==> config.mk <==
export PLATFORM = asap7
export DESIGN_NAME = multicycle_controller
export DESIGN_NICKNAME = d
export VERILOG_FILES = /design/src/rtl/multicycle_controller_pkg.sv /design/src/rtl/multicycle_controller_wait_timer.sv /design/src/rtl/multicycle_controller.sv
export SDC_FILE = /design/constraint.sdc
export NUM_CORES = 1
export LEC_CHECK = 0
export ABC_AREA = 1
export BUFFER_PORTS_ARGS = -buffer_cell BUFx2_ASAP7_75t_R
export CAP_MARGIN = 5
export CORE_MARGIN = 0.5
export CORE_UTILIZATION = 46
export CORNER = TC
export CTS_BUF_LIST = BUFx4_ASAP7_75t_R BUFx8_ASAP7_75t_R
export DETAILED_ROUTE_END_ITERATION = 8
export MAX_ROUTING_LAYER = M5
export PLACE_DENSITY_LB_ADDON = 0.08
export SYNTH_ARGS = -nofsm -noshare
export SYNTH_HDL_FRONTEND = slang
export SYNTH_SLANG_ARGS = --single-unit
==> constraint.sdc <==
# times in ps, capacitances in fF
create_clock -name mc_clk -period 880 [get_ports mc_clk]
set_input_delay 0 -clock mc_clk [delete_from_list [all_inputs] [get_ports mc_clk]]
set_output_delay 0 -clock mc_clk [all_outputs]
set_load 3 [all_outputs]
==> src/rtl/multicycle_controller_pkg.sv <==
// Shared definitions for the multicycle controller: opcode constants,
// datapath mux encodings and the 4-bit FSM state encoding.
package multicycle_controller_pkg;

  localparam int OPCODE_WIDTH = 6;

  localparam logic [5:0] OP_RTYPE = 6'b000000;
  localparam logic [5:0] OP_LW    = 6'b100011;
  localparam logic [5:0] OP_SW    = 6'b101011;
  localparam logic [5:0] OP_BEQ   = 6'b000100;
  localparam logic [5:0] OP_ADDI  = 6'b001000;
  localparam logic [5:0] OP_J     = 6'b000010;

  localparam logic [1:0] ALUOP_ADD   = 2'b00;
  localparam logic [1:0] ALUOP_SUB   = 2'b01;
  localparam logic [1:0] ALUOP_FUNCT = 2'b10;

  localparam logic [1:0] SRCB_REG    = 2'b00;
  localparam logic [1:0] SRCB_FOUR   = 2'b01;
  localparam logic [1:0] SRCB_IMM    = 2'b10;
  localparam logic [1:0] SRCB_IMM_SH = 2'b11;

  localparam logic [1:0] PCSRC_ALU    = 2'b00;
  localparam logic [1:0] PCSRC_ALUOUT = 2'b01;
  localparam logic [1:0] PCSRC_JUMP   = 2'b10;

  typedef enum logic [3:0] {
    S_FETCH  = 4'd0,
    S_DECODE = 4'd1,
    S_MEMADR = 4'd2,
    S_MEMRD  = 4'd3,
    S_MEMWB  = 4'd4,
    S_MEMWR  = 4'd5,
    S_EXEC   = 4'd6,
    S_ALUWB  = 4'd7,
    S_BRANCH = 4'd8,
    S_ADDIEX = 4'd9,
    S_ADDIWB = 4'd10,
    S_JUMP   = 4'd11
  } state_t;

  // States that hold a memory access open until ready (watchdog applies)
  function automatic logic is_wait_state(state_t s);
    return (s == S_FETCH) || (s == S_MEMRD) || (s == S_MEMWR);
  endfunction

endpackage

==> src/rtl/multicycle_controller_wait_timer.sv <==
// Wait-cycle counter with timeout compare for memory accesses.
// expired is high on the MAX_WAIT-th consecutive counted cycle, so the
// caller can abort in that same cycle unless ready arrives.
module mc_wait_timer #(
  parameter int MAX_WAIT = 15
) (
  input  logic clk,
  input  logic rst,
  input  logic ce,
  input  logic count,
  input  logic clear,
  output logic expired
);

  localparam int CW = $clog2(MAX_WAIT + 1);

  logic [CW-1:0] cnt;

  // Count waiting cycles; clear has priority and the counter freezes with ce low
  always_ff @(posedge clk or posedge rst) begin
    if (rst) begin
      cnt <= '0;
    end else if (ce) begin
      if (clear) begin
        cnt <= '0;
      end else if (count) begin
        cnt <= cnt + CW'(1);
      end
    end
  end

  assign expired = (cnt == CW'(MAX_WAIT - 1));

endmodule

==> src/rtl/multicycle_controller.sv <==
// Multicycle MIPS control FSM driving a shared-ALU / shared-memory datapath.
// Optional feature macro: MULTICYCLE_JUMP_EN builds the JUMP state and
// decodes j; without it j is reported as illegal.
module multicycle_controller #(
  parameter int OPCODE_WIDTH = multicycle_controller_pkg::OPCODE_WIDTH,
  parameter int MAX_WAIT     = 15
) (
  input  logic                    mc_clk,
  input  logic                    mc_rst,
  input  logic                    mc_i_ce,
  input  logic [OPCODE_WIDTH-1:0] mc_i_opcode,
  input  logic                    mc_i_mem_ready,
  output logic                    mc_o_mem_req,
  output logic                    mc_o_IorD,
  output logic                    mc_o_MemWrite,
  output logic                    mc_o_IRWrite,
  output logic                    mc_o_PCWrite,
  output logic                    mc_o_Branch,
  output logic                    mc_o_RegDst,
  output logic                    mc_o_MemtoReg,
  output logic                    mc_o_RegWrite,
  output logic                    mc_o_ALUSrcA,
  output logic [1:0]              mc_o_ALUSrcB,
  output logic [1:0]              mc_o_ALUOp,
  output logic [1:0]              mc_o_PCSrc,
  output logic                    mc_o_retire,
  output logic                    mc_o_illegal,
  output logic                    mc_o_mem_err
);

  import multicycle_controller_pkg::*;

  state_t state;
  state_t state_next;
  state_t decode_target;
  logic   decode_legal;
  logic   in_wait;
  logic   expired;
  logic   timeout;

  assign in_wait = is_wait_state(state);
  // Ready in the same cycle as expiry wins: it is a normal completion
  assign timeout = in_wait & ~mc_i_mem_ready & expired;

  mc_wait_timer #(
    .MAX_WAIT (MAX_WAIT)
  ) u_wait_timer (
    .clk     (mc_clk),
    .rst     (mc_rst),
    .ce      (mc_i_ce),
    .count   (in_wait & ~mc_i_mem_ready),
    .clear   (mc_i_mem_ready | timeout | (state_next != state)),
    .expired (expired)
  );

  // State register; clock enable low freezes the FSM
  always_ff @(posedge mc_clk or posedge mc_rst) begin
    if (mc_rst) begin
      state <= S_FETCH;
    end else if (mc_i_ce) begin
      state <= state_next;
    end
  end

  // Opcode decode: dispatch target out of DECODE and legality flag
  always_comb begin
    decode_target = S_FETCH;
    decode_legal  = 1'b1;
    case (mc_i_opcode)
      OPCODE_WIDTH'(OP_RTYPE):              decode_target = S_EXEC;
      OPCODE_WIDTH'(OP_LW), OPCODE_WIDTH'(OP_SW): decode_target = S_MEMADR;
      OPCODE_WIDTH'(OP_BEQ):                decode_target = S_BRANCH;
      OPCODE_WIDTH'(OP_ADDI):               decode_target = S_ADDIEX;
`ifdef MULTICYCLE_JUMP_EN
      OPCODE_WIDTH'(OP_J):                  decode_target = S_JUMP;
`endif
      default:                              decode_legal  = 1'b0;
    endcase
  end

  // Next-state logic; wait states leave on ready or abort to FETCH on timeout
  always_comb begin
    state_next = state;
    case (state)
      S_FETCH: begin
        if (mc_i_mem_ready)  state_next = S_DECODE;
        else if (timeout)    state_next = S_FETCH;
      end
      S_DECODE: state_next = decode_target;
      S_MEMADR: state_next = (mc_i_opcode == OPCODE_WIDTH'(OP_LW)) ? S_MEMRD : S_MEMWR;
      S_MEMRD: begin
        if (mc_i_mem_ready)  state_next = S_MEMWB;
        else if (timeout)    state_next = S_FETCH;
      end
      S_MEMWR: begin
        if (mc_i_mem_ready || timeout) state_next = S_FETCH;
      end
      S_EXEC:   state_next = S_ALUWB;
      S_ADDIEX: state_next = S_ADDIWB;
      S_MEMWB, S_ALUWB, S_BRANCH, S_ADDIWB: state_next = S_FETCH;
`ifdef MULTICYCLE_JUMP_EN
      S_JUMP:   state_next = S_FETCH;
`endif
      default:  state_next = S_FETCH;
    endcase
  end

  // Datapath controls per state, then ce gating of strobes and reset blanking
  always_comb begin
    mc_o_mem_req  = 1'b0;
    mc_o_IorD     = 1'b0;
    mc_o_MemWrite = 1'b0;
    mc_o_IRWrite  = 1'b0;
    mc_o_PCWrite  = 1'b0;
    mc_o_Branch   = 1'b0;
    mc_o_RegDst   = 1'b0;
    mc_o_MemtoReg = 1'b0;
    mc_o_RegWrite = 1'b0;
    mc_o_ALUSrcA  = 1'b0;
    mc_o_ALUSrcB  = SRCB_REG;
    mc_o_ALUOp    = ALUOP_ADD;
    mc_o_PCSrc    = PCSRC_ALU;
    mc_o_retire   = 1'b0;
    mc_o_illegal  = 1'b0;
    mc_o_mem_err  = timeout;
    case (state)
      S_FETCH: begin
        mc_o_mem_req = 1'b1;
        mc_o_ALUSrcB = SRCB_FOUR;
        mc_o_IRWrite = mc_i_mem_ready;
        mc_o_PCWrite = mc_i_mem_ready;
      end
      S_DECODE: begin
        mc_o_ALUSrcB = SRCB_IMM_SH;
        mc_o_illegal = ~decode_legal;
      end
      S_MEMADR, S_ADDIEX: begin
        mc_o_ALUSrcA = 1'b1;
        mc_o_ALUSrcB = SRCB_IMM;
      end
      S_MEMRD: begin
        mc_o_mem_req = 1'b1;
        mc_o_IorD    = 1'b1;
      end
      S_MEMWB: begin
        mc_o_RegWrite = 1'b1;
        mc_o_MemtoReg = 1'b1;
        mc_o_retire   = 1'b1;
      end
      S_MEMWR: begin
        mc_o_mem_req  = 1'b1;
        mc_o_IorD     = 1'b1;
        mc_o_MemWrite = ~timeout;
        mc_o_retire   = mc_i_mem_ready;
      end
      S_EXEC: begin
        mc_o_ALUSrcA = 1'b1;
        mc_o_ALUOp   = ALUOP_FUNCT;
      end
      S_ALUWB: begin
        mc_o_RegWrite = 1'b1;
        mc_o_RegDst   = 1'b1;
        mc_o_retire   = 1'b1;
      end
      S_BRANCH: begin
        mc_o_ALUSrcA = 1'b1;
        mc_o_ALUOp   = ALUOP_SUB;
        mc_o_PCSrc   = PCSRC_ALUOUT;
        mc_o_Branch  = 1'b1;
        mc_o_retire  = 1'b1;
      end
      S_ADDIWB: begin
        mc_o_RegWrite = 1'b1;
        mc_o_retire   = 1'b1;
      end
`ifdef MULTICYCLE_JUMP_EN
      S_JUMP: begin
        mc_o_PCSrc   = PCSRC_JUMP;
        mc_o_PCWrite = 1'b1;
        mc_o_retire  = 1'b1;
      end
`endif
      default: ;
    endcase
    if (!mc_i_ce) begin
      mc_o_mem_req  = 1'b0;
      mc_o_MemWrite = 1'b0;
      mc_o_IRWrite  = 1'b0;
      mc_o_PCWrite  = 1'b0;
      mc_o_Branch   = 1'b0;
      mc_o_RegWrite = 1'b0;
      mc_o_retire   = 1'b0;
      mc_o_illegal  = 1'b0;
      mc_o_mem_err  = 1'b0;
    end
    if (mc_rst) begin
      mc_o_mem_req  = 1'b0;
      mc_o_IorD     = 1'b0;
      mc_o_MemWrite = 1'b0;
      mc_o_IRWrite  = 1'b0;
      mc_o_PCWrite  = 1'b0;
      mc_o_Branch   = 1'b0;
      mc_o_RegDst   = 1'b0;
      mc_o_MemtoReg = 1'b0;
      mc_o_RegWrite = 1'b0;
      mc_o_ALUSrcA  = 1'b0;
      mc_o_ALUSrcB  = 2'b00;
      mc_o_ALUOp    = 2'b00;
      mc_o_PCSrc    = 2'b00;
      mc_o_retire   = 1'b0;
      mc_o_illegal  = 1'b0;
      mc_o_mem_err  = 1'b0;
    end
  end

endmodule

==> flow_metrics.env, run 1 <==
export IMPL_p_leak_nw=15.9
export IMPL_crit_required_ps=880
export IMPL_grt_setup_unrepaired="no"
export IMPL_wl_per_cell_um=1.32
export IMPL_synth_cells=133
export IMPL_ant_nets=0
export IMPL_portBuffers=27
export IMPL_fin_setup_tns_ps=0
export IMPL_synth_flop_cell="DFFASRHQNx1"
export IMPL_initial_utilization=0.476
export IMPL_fin_nets=180
export IMPL_yosysTopAreaCell="DFFASRHQNx1"
export IMPL_synth_compound_area_frac=0.173
export IMPL_cts_reportedPaths_clkPinSlew_ps=13
export IMPL_setup_slack_ps=563
export IMPL_yosys_area_share_xor_xnor=0.0524
export IMPL_synth_top_area_frac=0.195
export IMPL_status="complete, no violations"
export IMPL_fin_util=0.585
export IMPL_place_congestion=0.539
export IMPL_grt_max_degree=15
export IMPL_diodes=0
export IMPL_fin_crit_sh=0.360
export IMPL_dp_slack_ps=562
export IMPL_routed_wl_um=277
export IMPL_powerDensity_nw_per_um2=2350
export IMPL_grt_pass1_vias=1117
export IMPL_overflow=0
export IMPL_drtIter0Drc=24
export IMPL_die_y_um=6.82
export IMPL_irDropWorstVdd_uv=1450
export IMPL_ys_top_cells_by_area="DFFASRHQNx1 19%, NOR2x1 13%, AOI21x1 7.5%"
export IMPL_crit_chain="INVx3, NOR2x1, AND3x1, AO21x1, AO21x1, OA21x2, BUFx2"
export IMPL_netlist_area_um2=15.6
export IMPL_drc_errors=0
export IMPL_yosysSeqAreaShare=0.195
export IMPL_grt_pass1_wl_um=462
export IMPL_setup_viol=0
export IMPL_fp_dieW_um=6.82
export IMPL_syn_avg_cell_area_um2=0.117
export IMPL_synth_most_common_cell="NOR2x1"
export IMPL_synth_seq_cells=8
export IMPL_syn_to_final_growth_pct=23.0
export IMPL_die_area_um2=46.5
export IMPL_maxCapViolCount=0
export IMPL_synthTopCellsByCount="23 x NOR2x1, 13 x NAND2x1, 12 x INVx1, 10 x AOI21x1, 9 x AND3x1"
export IMPL_fin_worst_skew_ps=1.47
export IMPL_numCtsBuffers=3
export IMPL_rows=21
export IMPL_critPathArrivalTime_ps=317
export IMPL_max_stage_delay_ps=93
export IMPL_io_pins=29
export IMPL_async_flop_share=1.00
export IMPL_tritoncts="done"
export IMPL_ys_types=32
export IMPL_synth_comb_area_leader="simple AND/OR/NAND/NOR gates"
export IMPL_cts_max_path_buffers=2
export IMPL_yosysWarnings=1
export IMPL_clkSinkCount=8
export IMPL_finalMaxSlewViolations=0
export IMPL_crit_path_start_kind="flip-flop"
export IMPL_synth_fa_ha_area_frac=0
export IMPL_crit_top_cell="AO21x1"
export IMPL_layout_min_cycle_time_ps=317
export IMPL_dr_pass1_iters=2
export IMPL_clkLatencyLatePin_ps=46
export IMPL_crit_fanout=7
export IMPL_fmax_mhz=3160
export IMPL_dpl_hpwl_um=233
export IMPL_hold_class="in -> async"
export IMPL_drive_above_1_share=0.369
export IMPL_core_area_um2=32.8
export IMPL_worst_slew_pin_slew_ps=107
export IMPL_via_per_inst=5.56
export IMPL_synthSimpleGateAreaFrac=0.492
export IMPL_root_buffer="BUFx4"
export IMPL_dpl_cell_area_um2=18.6
export IMPL_vias=1167
export IMPL_fin_area_um2=19.2
export IMPL_critPathKind="reg -> out"
export IMPL_crit_path_top_delay_cell="DFFASRHQNx1"
export IMPL_hold_viol=0
export IMPL_slew_headroom=0.666
export IMPL_whs_ps=2.91
export IMPL_grt_total_usage=0.107
export IMPL_cts_htree_levels=1
export IMPL_worstSetupEndpointType="primary output"
[worst max-delay path, delay by kind of cell (launching register included)]
kind | cells | cell delay (ps)
DFF | 1 | 93
AOI/OAI and AO/OA | 3 | 71
and+or+nand+nor | 2 | 53
buffers and inverters | 2 | 53
[final cells by class]
class / instances / area [µm²]
Tie cell: 9 / 0.394
Sequential cell: 8 / 3.03
Fill cell: 207 / 13.6
Tap cell: 42 / 1.22
Timing Repair Buffer: 30 / 2.19
Multi-Input combinational cell: 102 / 11.2
Clock buffer: 3 / 0.306
Inverter: 16 / 0.846
[flip-flops by register name, summed over array words and instances (netlist names)]
register / cells
u_wait_timer.cnt: 4
state: 4
[final timing paths]
| check | start | to | slack (ps) | cells after the start |
|---|---|---|---|---|
| worst min-delay path | mc_rst | u_wait_timer.cnt[0]$_DFFE_PP0P_ | 3 | 3 |
| worst max register to register | state[0]$_DFFE_PP0P_ | u_wait_timer.cnt[1]$_DFFE_PP0P_ | 566 | 9 |
| worst min register to register | u_wait_timer.cnt[0]$_DFFE_PP0P_ | u_wait_timer.cnt[0]$_DFFE_PP0P_ | 80 | 2 |
| worst max-delay path | state[2]$_DFFE_PP0P_ | mc_o_retire | 563 | 7 |
| max in group asynchronous | mc_rst | u_wait_timer.cnt[3]$_DFFE_PP0P_ | 852 | 3 |
| min in group mc_clk | mc_i_ce | u_wait_timer.cnt[0]$_DFFE_PP0P_ | 6 | 4 |
[logic make-up after synthesis]
kind of cell	count (synthesis)
AOI/OAI and AO/OA	25
DFF	8
and+or+nand+nor	72
other	2
xor gates and xnor gates	5
buffers and inverters	21
[timing repair]
| item | CTS | global route |
|---|---|---|
| resized for setup | 0 | 0 |
| setup buffers | 0 | 0 |
| hold buffers | 3 | 0 |
| hold endpoints to repair | 12 | 0 |
[per-layer routing]
metal  wire (µm)  up-vias  global-route usage
M1             -      485                   -
M2           108      611               0.175
M3           141       48               0.175
M4            13       23              0.0201
M5            14        0              0.0300
M6             0        0                   -
M7             0        -                   -
[cell usage in the layout (no fill, tap or decap), types with 2 or more instances in the layout]
| cell | count |
|---|---|
| NOR2x2 | 2 |
| TIEHIx1 | 8 |
| BUFx2 | 30 |
| XNOR2x2 | 3 |
| NAND3x2 | 2 |
| NAND2x1 | 13 |
| OAI21x1 | 3 |
| AOI21x1 | 10 |
| NAND3x1 | 6 |
| AND3x1 | 9 |
| DFFASRHQNx1 | 8 |
| OA21x2 | 3 |
| AND2x2 | 8 |
| NOR2x1 | 23 |
| AND2x4 | 2 |
| AO21x1 | 7 |
| NAND2x2 | 3 |
| BUFx4 | 3 |
| INVx1 | 12 |
[where the power goes]
part / internal, mW / switching [mW]
clock: 0.00609 / 0.00367
sequential: 0.00958 / 0.00272
combinational: 0.00920 / 0.0138
total: 0.0249 / 0.0202
[stage by stage]
stage / power, mW / cells
3_3_place_gp: 0.0352 / 204
4_1_cts: 0.0454 / 210
3_5_place_dp: 0.0354 / 204
6_report: 0.0451 / 210
5_1_grt: 0.0469 / 210
2_1_floorplan: 0.0320 / 140
(Power assumes the default switching activity.)
==> run 2: changes to the inputs <==
==> constraint.sdc (replaced) <==
# times in ps, capacitances in fF
create_clock -name mc_clk -period 270 [get_ports mc_clk]
set_input_delay 0 -clock mc_clk [delete_from_list [all_inputs] [get_ports mc_clk]]
set_output_delay 0 -clock mc_clk [all_outputs]
set_load 3 [all_outputs]
==> flow_metrics.env, run 2 (synthesis gave the netlist of run 1 again) <==
export IMPL_status="complete, but fails checks"
export IMPL_failed_checks="negative setup slack"
export IMPL_overflow=0
export IMPL_grt_total_usage=0.112
export IMPL_critPathArrivalTime_ps=308
export IMPL_finalPower_uw=170
export IMPL_syn_to_final_growth_pct=45.7
export IMPL_crit_path_start_kind="flip-flop"
export IMPL_routed_wl_um=293
export IMPL_dr_wl_m4_um=18
export IMPL_rows=21
export IMPL_die_area_um2=46.5
export IMPL_grt_pass1_wl_um=489
export IMPL_r2r_end="u_wait_timer.cnt[2]$_DFFE_PP0P_"
export IMPL_r2r_setup_slack_ps=-10
export IMPL_die_y_um=6.82
export IMPL_ant_nets=0
export IMPL_setup_slack_ps=-10.4
export IMPL_final_cell_mix="31 x BUFx3, 26 x BUFx2, 22 x NOR2x1"
export IMPL_powerDensity_nw_per_um2=7500
export IMPL_fmax_mhz=3570
export IMPL_worst_slew_pin_slew_ps=109
export IMPL_clkLatencyLatePin_ps=46
export IMPL_fin_crit_sh=1.04
export IMPL_grt_max_degree=15
export IMPL_drtIter0Drc=5
export IMPL_place_congestion=0.509
export IMPL_portBuffers=27
export IMPL_rr_startpoint="state[3]$_DFFE_PP0P_"
export IMPL_hold_class="in -> async"
export IMPL_dr_pass1_iters=2
export IMPL_vias=1309
export IMPL_cts_reportedPaths_clkPinSlew_ps=13
export IMPL_diodes=0
export IMPL_wl_per_cell_um=1.21
export IMPL_cts_htree_levels=1
export IMPL_whs_ps=3.85
export IMPL_setup_viol=6
export IMPL_dpl_hpwl_um=245
export IMPL_root_buffer="BUFx4"
export IMPL_worstSetupEndpointType="flip-flop"
export IMPL_core_area_um2=32.8
export IMPL_io_pins=29
export IMPL_final_common_cell="BUFx3"
export IMPL_drt_m2_wl_um=116
export IMPL_slew_headroom=0.658
export IMPL_ff2ff_path_depth=10
export IMPL_fin_nets=213
export IMPL_fin_worst_skew_ps=1.09
export IMPL_initial_utilization=0.476
export IMPL_dp_slack_ps=-21.7
export IMPL_finalMaxSlewViolations=0
export IMPL_p_leak_nw=23.4
export IMPL_grt_setup_unrepaired="yes"
export IMPL_crit_fanout=4
export IMPL_tritoncts="done"
export IMPL_m3_length_um=153
export IMPL_clkSinkCount=8
export IMPL_irDropWorstVdd_uv=5520
export IMPL_drc_errors=0
export IMPL_crit_required_ps=297
export IMPL_grt_pass1_vias=1280
export IMPL_cts_max_path_buffers=2
export IMPL_maxCapViolCount=0
export IMPL_numCtsBuffers=3
export IMPL_layout_min_cycle_time_ps=280
export IMPL_reg_top3="state x4, u_wait_timer.cnt x4"
export IMPL_hold_viol=0
export IMPL_critPathKind="reg -> reg"
export IMPL_drive_above_1_share=0.488
export IMPL_crit_start="state[3]$_DFFE_PP0P_"
export IMPL_crit_end="u_wait_timer.cnt[2]$_DFFE_PP0P_"
export IMPL_fp_dieW_um=6.82
export IMPL_via_per_inst=5.39
export IMPL_fin_util=0.693
run 2: critical path, stage by stage, from the launching register on:
cell         delay (ps)
DFFASRHQNx1          64
BUFx6f               26
AND2x4               23
NAND2x2              21
NOR2x2               15
NOR2x1               14
NAND2x1              12
AOI21x1              20
XOR2x1               31
NAND3x2              18
AOI21x1              16
run 2: how the worst min path moves through the flow:
stage                 start                               to  depth (start not counted)
finish               mc_rst             state[3]$_DFFE_PP0P_                          3
global route         mc_rst  u_wait_timer.cnt[0]$_DFFE_PP0P_                          3
CTS                  mc_rst             state[3]$_DFFE_PP0P_                          3
detailed placement  mc_i_ce  u_wait_timer.cnt[0]$_DFFE_PP0P_                          2
global placement    mc_i_ce  u_wait_timer.cnt[0]$_DFFE_PP0P_                          2
floorplan            mc_rst             state[0]$_DFFE_PP0P_                          1
run 2: layout make-up:
type | instances | area [µm²]
flip-flops and latches | 8 | 3.03
fillers | 182 | 10.1
inverters | 16 | 0.846
well taps | 42 | 1.22
tie cells | 9 | 0.394
clock buffers | 3 | 0.306
repair buffers | 63 | 5.48
multi-input cells | 102 | 11.4
run 2: timing repair:
item	CTS	global route
setup endpoints to repair	11	13
gates resized for setup	4	6
hold endpoints to repair	12	0
pin swaps	5	4
hold buffers	3	0
setup buffers	4	5
run 2: power by group:
part | internal (mW) | switching [mW] | leakage, nW
logic | 0.0486 | 0.0558 | 21.9
registers | 0.0312 | 0.00362 | 1.20
clock network | 0.0198 | 0.0112 | 0.358
run 2: layer usage:
metal / global-route usage / up-vias / part of all wire
M7: - / - / 0
M6: - / 0 / 0
M5: 0.0140 / 0 / 0.017
M4: 0.0220 / 13 / 0.061
M3: 0.195 / 48 / 0.52
M2: 0.183 / 697 / 0.40
M1: - / 551 / -
run 2: metrics by stage:
step           TNS [ps]  cell area, µm²  std cells
6_report          -51.0            22.7        243
5_1_grt            -124            22.7        243
4_1_cts           -54.3            22.0        239
3_5_place_dp      -82.6            21.0        229
3_3_place_gp      -62.0            21.0        229
2_1_floorplan     -85.2            15.9        140
==> run 3: changes to the inputs <==
--- a/config.mk
+++ b/config.mk
@@ -14,7 +14,7 @@
 export CTS_BUF_LIST = BUFx4_ASAP7_75t_R BUFx8_ASAP7_75t_R
 export DETAILED_ROUTE_END_ITERATION = 8
 export MAX_ROUTING_LAYER = M5
-export PLACE_DENSITY_LB_ADDON = 0.08
+export PLACE_DENSITY_LB_ADDON = 0.05
 export SYNTH_ARGS = -nofsm -noshare
 export SYNTH_HDL_FRONTEND = slang
 export SYNTH_SLANG_ARGS = --single-unit
==> flow_metrics.env, run 3 (synthesis gave the netlist of run 1 again) <==
export IMPL_status="complete, but fails checks"
export IMPL_failed_checks="negative setup slack"
export IMPL_fin_worst_skew_ps=1.52
export IMPL_maxCapViolCount=0
export IMPL_wl_per_cell_um=1.18
export IMPL_critPathKind="reg -> reg"
export IMPL_crit_fanout=5
export IMPL_fp_dieW_um=6.82
export IMPL_crit_required_ps=297
export IMPL_hold_viol=0
export IMPL_dpl_hpwl_um=253
export IMPL_slew_headroom=0.687
export IMPL_dp_slack_ps=-9.36
export IMPL_drtIter0Drc=7
export IMPL_grt_pass1_vias=1199
export IMPL_tritoncts="done"
export IMPL_cts_htree_levels=1
export IMPL_grt_use_m2=0.167
export IMPL_finalMaxSlewViolations=0
export IMPL_grt_total_usage=0.112
export IMPL_numCtsBuffers=3
export IMPL_crit_path_start_kind="flip-flop"
export IMPL_use_m3=0.200
export IMPL_hold_class="in -> async"
export IMPL_nFillCells=199
export IMPL_vias=1279
export IMPL_setup_viol=6
export IMPL_worstSetupEndpointType="flip-flop"
export IMPL_place_congestion=0.493
export IMPL_initial_utilization=0.476
export IMPL_fin_setup_tns_ps=-24.4
export IMPL_r2r_setup_slack_ps=-5
export IMPL_die_y_um=6.82
export IMPL_drc_errors=0
export IMPL_grt_setup_unrepaired="yes"
export IMPL_fin_util=0.679
export IMPL_busiest_layer="M3"
export IMPL_die_area_um2=46.5
export IMPL_final_common_cell="BUFx2"
export IMPL_drive_above_1_share=0.467
export IMPL_fin_crit_sh=1.02
export IMPL_ant_nets=0
export IMPL_grt_pass1_wl_um=481
export IMPL_m4_usage=0.0258
export IMPL_diodes=0
export IMPL_setup_slack_ps=-5.21
export IMPL_syn_to_final_growth_pct=42.7
export IMPL_overflow=0
export IMPL_core_area_um2=32.8
export IMPL_routed_wl_um=282
export IMPL_clkLatencyLatePin_ps=46
export IMPL_powerDensity_nw_per_um2=7390
export IMPL_root_buffer="BUFx4"
export IMPL_whs_ps=2.91
export IMPL_critPathArrivalTime_ps=303
export IMPL_rows=21
export IMPL_worst_slew_pin_slew_ps=100
export IMPL_grt_max_degree=15
export IMPL_p_leak_nw=22.8
export IMPL_irDropWorstVdd_uv=6180
export IMPL_reg_top3="state x4, u_wait_timer.cnt x4"
export IMPL_clkSinkCount=8
export IMPL_portBuffers=27
export IMPL_final_cell_mix="28 x BUFx2, 24 x BUFx3, 22 x NOR2x1"
export IMPL_cts_max_path_buffers=2
export IMPL_io_pins=29
export IMPL_finalPower_uw=164
export IMPL_dr_pass1_iters=2
export IMPL_cts_reportedPaths_clkPinSlew_ps=13
export IMPL_via_per_inst=5.35
export IMPL_fmax_mhz=3630
export IMPL_layout_min_cycle_time_ps=275
export IMPL_fin_nets=209
==> run 3: cell count changes in the layout (fill, tap and decap cells not counted) <==
cell	change
BUFx3	-7
BUFx2	+2
AND3x1	+1
AND3x4	-1
BUFx6f	+1
INVx3	-1
INVx5	+1
NAND2x1	+1
NAND2x2	-1
==> run 3: final cells by class <==
class,count,area (µm²),share of cell area
multi-input combinational,102,11.2,0.506
timing repair buffer,59,5.16,0.232
sequential,8,3.03,0.136
tap,42,1.22,0.0551
inverter,16,0.875,0.0393
tie,9,0.394,0.0177
clock buffer,3,0.306,0.0138
==> run 3: what timing repair did <==
item / CTS / global route
endpoints found under the setup margin: 7 / 10
hold buffers: 3 / 0
setup buffers: 3 / 1
gates resized for setup: 6 / 3
pin swaps: 2 / 7
hold endpoints to repair: 12 / 0
==> run 3: critical path, cell delays in order, from the launching register on <==
cell and delay, ps:
DFFASRHQNx1 59, BUFx6f 26, BUFx6f 19, NOR2x2 13
NAND2x2 14, NAND3x2 16, AOI21x1 22, AOI21x1 22
XOR2x1 31, NAND3x2 18, AOI21x1 15
==> run 3: layer usage <==
| metal | vias to the layer above | part of all wire | routed length (µm) |
|---|---|---|---|
| M7 | - | 0 | 0 |
| M6 | 0 | 0 | 0 |
| M5 | 0 | 0.025 | 7 |
| M4 | 15 | 0.064 | 18 |
| M3 | 42 | 0.54 | 152 |
| M2 | 680 | 0.37 | 104 |
| M1 | 542 | - | - |
==> run 3: worst paths after layout <==
| check | startpoint | endpoint | cells past startpoint |
|---|---|---|---|
| max | state[2]$_DFFE_PP0P_ | u_wait_timer.cnt[2]$_DFFE_PP0P_ | 10 |
| min | mc_rst | state[2]$_DFFE_PP0P_ | 3 |
| max reg2reg | state[2]$_DFFE_PP0P_ | u_wait_timer.cnt[2]$_DFFE_PP0P_ | 10 |
| min reg2reg | u_wait_timer.cnt[3]$_DFFE_PP0P_ | u_wait_timer.cnt[3]$_DFFE_PP0P_ | 2 |
| max in group asynchronous | mc_rst | u_wait_timer.cnt[1]$_DFFE_PP0P_ | 3 |
| min in group mc_clk | mc_i_ce | u_wait_timer.cnt[0]$_DFFE_PP0P_ | 4 |
==> run 3: per-stage QoR <==
step / cell area, µm² / cells
2_1_floorplan: 15.9 / 140
3_3_place_gp: 21.1 / 229
3_5_place_dp: 21.1 / 229
4_1_cts: 22.0 / 238
5_1_grt: 22.2 / 239
6_report: 22.2 / 239
==> run 3: power by group <==
part	switching, mW	internal (mW)
clock	0.0108	0.0198
combinational	0.0538	0.0450
sequential	0.00357	0.0312
